`src/rtl/fifo_arb_pkg.sv`:
```
// Shared types and sizing helpers for the fifo_sync write-port arbiter.
package fifo_arb_pkg;

    typedef enum logic {
        IDLE  = 1'b0,
        GRANT = 1'b1
    } arb_state_t;

    // Width of a requester index; never less than one bit.
    function automatic int unsigned id_width(input int unsigned n);
        int unsigned w;
        w = 32'($clog2(n));
        return (w < 1) ? 1 : w;
    endfunction

    // Width of the per-grant beat counter.
    function automatic int unsigned beat_width(input int unsigned max_burst);
        return 32'($clog2(max_burst + 1));
    endfunction

endpackage

```
`src/rtl/fifo_wr_arbiter_rr_priority_pick.sv`:
```
// Round-robin priority search: first set request after rr_last, wrapping mod N_REQ.
module rr_priority_pick
    import fifo_arb_pkg::*;
#(
    parameter int unsigned N_REQ = 4,
    parameter int unsigned IDW   = 2
) (
    input  logic [N_REQ-1:0] req,
    input  logic [IDW-1:0]   rr_last,
    output logic [IDW-1:0]   winner,
    output logic             any
);

    int unsigned idx;
    logic [IDW-1:0] idx_w;

    // Offsets start at 1 so the previous winner is examined last.
    always_comb begin
        winner = '0;
        any    = 1'b0;
        idx    = 0;
        idx_w  = '0;
        for (int unsigned i = 1; i <= N_REQ; i++) begin
            idx   = (32'(rr_last) + i) % N_REQ;
            idx_w = IDW'(idx);
            if (!any && req[idx_w]) begin
                winner = idx_w;
                any    = 1'b1;
            end
        end
    end

endmodule

```
`src/rtl/fifo_wr_arbiter.sv`:
```
// Round-robin burst arbiter sharing one fifo_sync write port among N_REQ producers.
// Optional FIFO_ARB_AF_THROTTLE_EN: end the burst on any beat written while almost_full.
module fifo_wr_arbiter
    import fifo_arb_pkg::*;
#(
    parameter int unsigned N_REQ     = 4,
    parameter int unsigned WIDTH     = 8,
    parameter int unsigned MAX_BURST = 4,
    localparam int unsigned IDW      = id_width(N_REQ)
) (
    input  logic                   clk,
    input  logic                   rst_n,
    input  logic [N_REQ-1:0]       req_valid,
    input  logic [N_REQ*WIDTH-1:0] req_data,
    output logic [N_REQ-1:0]       req_ready,
    input  logic                   fifo_full,
    input  logic                   fifo_almost_full,
    output logic                   fifo_write_en,
    output logic [WIDTH-1:0]       fifo_din,
    output logic [IDW-1:0]         grant_id,
    output logic                   busy
);

    localparam int unsigned BW = beat_width(MAX_BURST);

    arb_state_t      state, state_n;
    logic [IDW-1:0]  grant_n;
    logic [IDW-1:0]  rr_last, rr_n;
    logic [BW-1:0]   beat_cnt, beat_n;
    logic [IDW-1:0]  pick_id;
    logic            pick_any;
    logic            sel_valid;
    logic            xfer;
    logic            last_beat;
    logic            af_release;
    logic [WIDTH-1:0] slice [N_REQ];

    for (genvar g = 0; g < N_REQ; g++) begin : g_slice
        assign slice[g] = req_data[g*WIDTH +: WIDTH];
    end

`ifdef FIFO_ARB_AF_THROTTLE_EN
    assign af_release = fifo_almost_full;
`else
    logic unused_af;
    assign af_release = 1'b0;
    assign unused_af  = fifo_almost_full;
`endif

    rr_priority_pick #(
        .N_REQ (N_REQ),
        .IDW   (IDW)
    ) u_pick (
        .req     (req_valid),
        .rr_last (rr_last),
        .winner  (pick_id),
        .any     (pick_any)
    );

    assign sel_valid = req_valid[grant_id];
    assign xfer      = (state == GRANT) && sel_valid && !fifo_full;
    assign last_beat = (beat_cnt == BW'(MAX_BURST - 1));
    assign fifo_din  = slice[grant_id];

    // Next state and handshake outputs; write port is driven straight from the grant.
    always_comb begin
        state_n       = state;
        grant_n       = grant_id;
        rr_n          = rr_last;
        beat_n        = beat_cnt;
        req_ready     = '0;
        fifo_write_en = 1'b0;
        case (state)
            IDLE: begin
                if (pick_any) begin
                    grant_n = pick_id;
                    rr_n    = pick_id;
                    beat_n  = '0;
                    state_n = GRANT;
                end
            end
            GRANT: begin
                req_ready[grant_id] = !fifo_full;
                fifo_write_en       = xfer;
                if (!sel_valid) begin
                    state_n = IDLE;
                end else if (xfer) begin
                    if (last_beat || af_release) begin
                        state_n = IDLE;
                        beat_n  = '0;
                    end else begin
                        beat_n = beat_cnt + BW'(1);
                    end
                end
            end
            default: state_n = IDLE;
        endcase
    end

    always_ff @(posedge clk) begin
        if (!rst_n) begin
            state    <= IDLE;
            grant_id <= '0;
            rr_last  <= IDW'(N_REQ - 1);
            beat_cnt <= '0;
            busy     <= 1'b0;
        end else begin
            state    <= state_n;
            grant_id <= grant_n;
            rr_last  <= rr_n;
            beat_cnt <= beat_n;
            busy     <= (state_n == GRANT);
        end
    end

endmodule

```
`config.mk`:
```
export PLATFORM = asap7
export DESIGN_NAME = fifo_wr_arbiter
export DESIGN_NICKNAME = d
export VERILOG_FILES = /design/src/rtl/fifo_arb_pkg.sv /design/src/rtl/fifo_wr_arbiter_rr_priority_pick.sv /design/src/rtl/fifo_wr_arbiter.sv
export SDC_FILE = /design/constraint.sdc
export NUM_CORES = 1
export LEC_CHECK = 0
export BUFFER_PORTS_ARGS = -buffer_cell BUFx2_ASAP7_75t_R
export CAP_MARGIN = 10
export CORE_ASPECT_RATIO = 1.4
export CORE_MARGIN = 1
export CORE_UTILIZATION = 37
export CORNER = TC
export CTS_BUF_LIST = BUFx2_ASAP7_75t_R BUFx4_ASAP7_75t_R BUFx8_ASAP7_75t_R
export DETAILED_ROUTE_END_ITERATION = 6
export GPL_TIMING_DRIVEN = 0
export PLACE_DENSITY = 0.68
export SKIP_CTS_REPAIR_TIMING = 1
export SKIP_LAST_GASP = 1
export SYNTH_ARGS = -nofsm -noshare
export SYNTH_HDL_FRONTEND = slang
export SYNTH_SLANG_ARGS = --single-unit
```
`constraint.sdc`:
```
# times in ps, capacitances in fF
create_clock -name clk -period 693 [get_ports clk]
set_clock_uncertainty 5 [all_clocks]
set_input_delay 138.6 -clock clk [delete_from_list [all_inputs] [get_ports clk]]
set_output_delay 138.6 -clock clk [all_outputs]
set_load 2 [all_outputs]
```
==> results of run 1 <==
cells in the final DEF (no fill, tap or decap), drive strengths merged:
cell type / synthesis / final
AO221: 3 / 3
NAND2: 4 / 4
OA211: 1 / 1
OR4: 1 / 1
AO22: 2 / 2
INV: 15 / 15
NOR2: 3 / 3
DFFHQN: 8 / 8
AOI221: 1 / 1
AOI211: 1 / 1
BUF: 8 / 65
OAI22: 2 / 2
AND2: 22 / 22
AND4: 2 / 2
OR2: 11 / 11
AOI21: 2 / 2
AO21: 20 / 20
AND3: 4 / 4
OR3: 1 / 1
OA21: 10 / 10
path summary, 6_finish.rpt:
kind	from	endpoint	cells after the start
hold reg to reg	beat_cnt[2]	beat_cnt[2]	2
setup reg to reg	state	beat_cnt[0]	7
hold / removal	beat_cnt[2]	beat_cnt[2]	2
setup / recovery	req_valid[2]	fifo_write_en	6
cell usage after synthesis (all sizes together):
master	instances	area (µm²)
AND2	22	1.98
AO21	20	1.75
INV	15	0.773
OR2	11	0.962
OA21	10	1.02
BUF	8	0.846
DFFHQN	8	2.33
AND3	4	0.379
NAND2	4	0.350
AO221	3	0.437
NOR2	3	0.262
AND4	2	0.219
AO22	2	0.292
AOI21	2	0.233
OAI22	2	0.292
AOI211	1	0.175
AOI221	1	0.204
OA211	1	0.117
OR3	1	0.0875
OR4	1	0.102
per-layer routing:
metal	vias to the layer above	share of wire [%]	track usage [%]
M7	-	0	0
M6	0	0	0
M5	0	9.7	3.22
M4	34	7.4	2.31
M3	82	48	14.5
M2	610	34	12.4
M1	521	-	-
sequential cells by signal, indices dropped and copies added, names as in the netlist:
name and count:
rr_last 2, grant_id 2, beat_cnt 3, state 1
area by class of cell:
| type | count | area (µm²) | share of cell area [%] |
|---|---|---|---|
| inverter | 15 | 0.773 | 4.19 |
| timing repair buffer | 54 | 3.94 | 21.4 |
| multi-input combinational | 90 | 8.86 | 48.1 |
| clock buffer | 3 | 0.219 | 1.19 |
| sequential | 8 | 2.33 | 12.7 |
| tap | 50 | 1.46 | 7.91 |
| buffer | 8 | 0.846 | 4.59 |
per-stage QoR:
step | area, µm² | total power [mW] | cells
4_1_cts | 18.4 | 0.0624 | 228
6_report | 18.4 | 0.0621 | 228
2_1_floorplan | 12.8 | 0.0433 | 121
5_1_grt | 18.4 | 0.0644 | 228
3_3_place_gp | 18.2 | 0.0533 | 225
3_5_place_dp | 18.2 | 0.0538 | 225
kinds of logic after synthesis:
group                  share of synthesized area [%]
AOI/OAI and AO/OA                               35.3
buffers and inverters                           12.6
DFF                                             18.2
and+or+nand+nor                                 33.9
power by group:
part / internal, mW / total (mW) / switching, mW
combinational: 0.0208 / 0.0367 / 0.0159
clock: 0.00442 / 0.00886 / 0.00444
sequential: 0.0153 / 0.0165 / 0.00113
worst max-delay path, delay by kind of cell:
kind	cells	cell delay [ps]
buffers and inverters	3	62
AO/OA/AOI/OAI	2	53
AND/OR/NAND/NOR	1	22
==> impl_results.md, run 1 <==
* Outcome: finished clean
* Yosys reg bits at 8
* CTS sink cnt at 8
* Worst setup margin at 273 ps
* Arrival @ worst endpoint at 277 ps
* Slew HR at 86.7%
* Worst-margin pin slew at 42.7 ps
* FMAX at 2.38 GHz
* DRT Wirelength at 340 µm
* DR WL/cell at 1.49 µm
* Slowest CP cell: AO22x2
* Die width at 6.97 µm
* Largest stage delay, worst path at 29 ps
* CP cell instances: BUFx2 > AND2x2 > AO21x1 > AO22x2 > BUFx6f > BUFx2
* GRT Total Usage at 6.71%
* M4 routed WL at 25 µm
* Detailed placer's ending HPWL at 290 µm
* DR vias/cell at 5.47
* Crit path time final at 420 ps
* Setup TNS at 0 ps
* Nets at 220
* Max Slew Vio Count at 0
* H-Tree Depth at 1
* IO Pins at 56
* Worst reg2reg setup slack at 471 ps
* Mapped Nets at 161
* Inserted Clock Buffers at 3
* Worst Path Required at 549 ps
* First-pass GRT wire length at 538 µm
* Setup CP Type: input port to output pin
* Max cap viols at 0
* M3 wire len at 163 µm
* Library cells used by synthesis at 27
* Total gr overflow at 0
* Buffer levels on the longest clock path at 2
* M2 WL at 117 µm
* DRC errors left at 0
* Fin crit share at 60.6%
* Root buffer cell: BUFx2
* Core Util, Final at 55.6%
* Initial Util at 38.6%
* Crit end category: output pin
* Leak at 15.9 nW
* RSZ-0062 raised after global routing: no
* Critical Path Source Type: input port
* Die H at 8.96 µm
* DR vias at 1247
* Row cnt at 25
* Power Dens Cells at 3370 mW/mm²
* Die Area at 62.5 µm²
* Antenna Cells at 0
* Tightest Hold Check Type: flip-flop to flip-flop
* Hold_ws at 57.2 ps
* Area Growth Syn to Fin at 43.8%
* Post-Synthesis Mean Instance Area at 0.106 µm²
* Number of buffers added on ports at 54
* Peak supply drop at 1.11 mV
* Share of cells above drive strength 1 at 65.2%
* Endpoints failing setup at 0
* Netlist Area Pre-Place at 12.8 µm²
* Core ar. at 33.2 µm²
* Fin. Hold Viols at 0
* Gate count of the mapped netlist at 121
* Gp weighted congestion at 0.487
* Clock latency on the worst-skew pair at 37 ps
* Ys Warns at 1
* 1st-pass router iterations at 4
* Initial DRC Count at 26
* Clock-pin slew on the worst setup and hold paths at 15 ps
* Post-synthesis sequential area ratio at 18.2%
* Critical Path Fanout Max at 6
* Most used cell, CP: BUFx2
* Detail Route Antenna Nets at 0
* Vias in the first global route at 1261
* Largest net degree at the start of global routing at 11
* Worst slack at placement at 273 ps
* CTS tree: built
* Fill cells at 206
No activity file was read; power rests on OpenSTA's default activity.
==> inputs of run 2 (changes only) <==
--- a/config.mk
+++ b/config.mk
@@ -5,6 +5,7 @@
 export SDC_FILE = /design/constraint.sdc
 export NUM_CORES = 1
 export LEC_CHECK = 0
+export ABC_AREA = 1
 export BUFFER_PORTS_ARGS = -buffer_cell BUFx2_ASAP7_75t_R
 export CAP_MARGIN = 10
 export CORE_ASPECT_RATIO = 1.4
==> constraint.sdc (replaced) <==
# times in ps, capacitances in fF
create_clock -name clk -period 390 [get_ports clk]
set_clock_uncertainty 5 [all_clocks]
set_input_delay 78 -clock clk [delete_from_list [all_inputs] [get_ports clk]]
set_output_delay 78 -clock clk [all_outputs]
set_load 2 [all_outputs]
==> run 2 against run 1 <==
Design area is 3.3% higher. Setup slack lost 240 ps. Highest routed layer unchanged. Power increased to 3.8 times the previous value. Sequential share of layout area is 0.41 points lower. Synthesized area up 4.3%.
==> impl_results.md, run 2 <==
* Fin. Hold Viols at 0
* Die Area at 64.5 µm²
* GRT Total Usage at 6.50%
* Clock latency on the worst-skew pair at 38 ps
* Commonest non-fill, non-tap cell in the layout: BUFx2
* Power Dens Cells at 12400 mW/mm²
* Core Util, Final at 54.0%
* Arrival @ worst endpoint at 270 ps
* Ys Warns at 1
* RSZ-0062 raised after global routing: no
* Antenna Cells at 0
* DR vias at 1236
* WHS Endpoint: beat_cnt[2]
* Post-synthesis sequential area ratio at 17.4%
* Max Slew Vio Count at 0
* Leak at 14.4 nW
* RR Endpoint: beat_cnt[1]
* Clock power frac at 6.9%
* Main synth FF type: DFFHQNx1
* Initial Util at 37.9%
* Cell accounting for the most synthesized area: DFFHQNx1
* Setup TNS at 0 ps
* Commonest cells after routing, fill and taps aside: BUFx2 (58), INVx1 (13), NOR2x1 (13), NAND2x1 (11), AOI21x1 (11)
* Detailed placer's ending HPWL at 293 µm
* DR WL/cell at 1.49 µm
* Clock-pin slew on the worst setup and hold paths at 16 ps
* Tot Pwr at 0.236 mW
* Vias in the first global route at 1259
* Pint at 0.118 mW
* Ranking of synthesized cells by area: DFFHQNx1 (17%), AO22x1 (9.8%), AOI21x1 (9.6%), AO221x1 (8.7%), NOR2x1 (8.5%)
* H-Tree Depth at 1
* Critical Path Source Type: flip-flop
* Area Growth Syn to Fin at 42.4%
* Reg power frac at 17.7%
* Crit path time final at 353 ps
* Gp weighted congestion at 0.486
* Gate count of the mapped netlist at 113
* Critical Path Fanout Max at 10
* Tightest Hold Check Type: flip-flop to flip-flop
* Outcome: finished clean
* Largest net degree at the start of global routing at 11
* Post-Synthesis Mean Instance Area at 0.118 µm²
* Placed Area at 18.8 µm²
* Commonest cells in the netlist: INVx1 (13), NOR2x1 (13), AOI21x1 (11), NAND2x1 (11), AO22x1 (10)
* Synth top area share at 17.4%
* Core ar. at 35.3 µm²
* Mapped Nets at 153
* Share of cells above drive strength 1 at 45.3%
* Worst reg2reg setup slack at 95 ps
* Cell Count, Final, Fillers Out at 222
* Nets at 212
* Hold depth at 1
* DRC errors left at 0
* Worst slack at placement at 78.6 ps
* Switching Share at 49.7%
* Crit end category: output pin
* CTS sink cnt at 8
* Row cnt at 26
* Buffer levels on the longest clock path at 2
* FMAX at 2.83 GHz
* Endpoints failing setup at 0
* Biggest regs: beat_cnt (3), grant_id (2), rr_last (2)
* Comb power frac at 75.4%
* Netlist Area Pre-Place at 13.4 µm²
* Root buffer cell: BUFx2
* DRT Wirelength at 330 µm
* Inserted Clock Buffers at 3
* Detail Route Antenna Nets at 0
* Asr flop ratio synth at 0%
* Peak supply drop at 4.11 mV
* Critical R2R Launch: rr_last[0]
* 1st-pass router iterations at 2
* Max cap viols at 0
* DP Cell Count at 219
* Fin crit share at 90.5%
* Worst Path Required at 307 ps
* Worst-margin pin slew at 73.6 ps
* Die width at 7.08 µm
* Total gr overflow at 0
* Number of buffers added on ports at 54
* IO Pins at 56
* Worst hold start: beat_cnt[2]
* Final instance area at 19.0 µm²
* R2R depth at 9
* Slew HR at 77.0%
* Largest register FFs at 3
* Worst setup margin at 37.1 ps
* Library cells used by synthesis at 24
* Initial DRC Count at 7
* Setup CP Type: flip-flop to output pin
* Hold_ws at 49.2 ps
* First-pass GRT wire length at 536 µm
* Biggest register: beat_cnt
* DR vias/cell at 5.57
* Sw power at 0.117 mW
* Fill cells at 223
* Yosys reg bits at 8
* Die H at 9.11 µm
* CTS tree: built
-- run 2: cell families after synthesis --
group,count (synthesis),share of synthesized area [%]
compound gates,45,41.2
simple gates,40,30.9
buf+inv,18,8.07
flops,8,17.4
xor+xnor,2,2.40
-- run 2: power by group through the flow --
| stage | clock network (mW) | registers [mW] | logic [mW] |
|---|---|---|---|
| 2_1_floorplan | 0 | 0.0421 | 0.145 |
| 3_3_place_gp | 0 | 0.0425 | 0.178 |
| 3_5_place_dp | 0 | 0.0427 | 0.179 |
| 4_1_cts | 0.0164 | 0.0419 | 0.180 |
| 5_1_grt | 0.0177 | 0.0422 | 0.187 |
| 6_report | 0.0162 | 0.0418 | 0.178 |
-- run 2: worst max-delay path by stage --
stage | startpoint | to | slack (ps) | cells past startpoint
final | grant_id[1] | fifo_write_en | 37 | 6
after global routing | grant_id[0] | fifo_write_en | 25 | 6
after CTS | grant_id[0] | fifo_write_en | 35 | 6
after detailed placement | req_valid[2] | beat_cnt[1] | 79 | 9
after global placement | req_valid[2] | beat_cnt[1] | 81 | 9
after floorplan | rr_last[0] | beat_cnt[1] | 109 | 8
-- run 2: layer usage --
metal	up-vias	wire length [µm]	global-route usage, %
M6	0	0	0
M5	0	14	2.48
M3	71	158	13.7
M2	635	112	12.6
M7	-	0	0
M1	512	-	-
M4	18	45	2.65
-- run 2: final cells by class --
| type | count | area [µm²] | share of cell area, % |
|---|---|---|---|
| inverter | 16 | 0.744 | 3.91 |
| multi-input combinational | 87 | 9.96 | 52.3 |
| buffer | 2 | 0.335 | 1.76 |
| sequential | 8 | 2.33 | 12.3 |
| clock buffer | 3 | 0.219 | 1.15 |
| tap | 52 | 1.52 | 7.96 |
| timing repair buffer | 54 | 3.94 | 20.7 |
-- run 2: worst max-delay path, cell delays in order (launching register included) --
cell and delay, ps:
DFFHQNx1 67, INVx2 21, NOR2x1 32, AO22x1 41, NOR2x1 21, NOR2x1 21, BUFx2 26
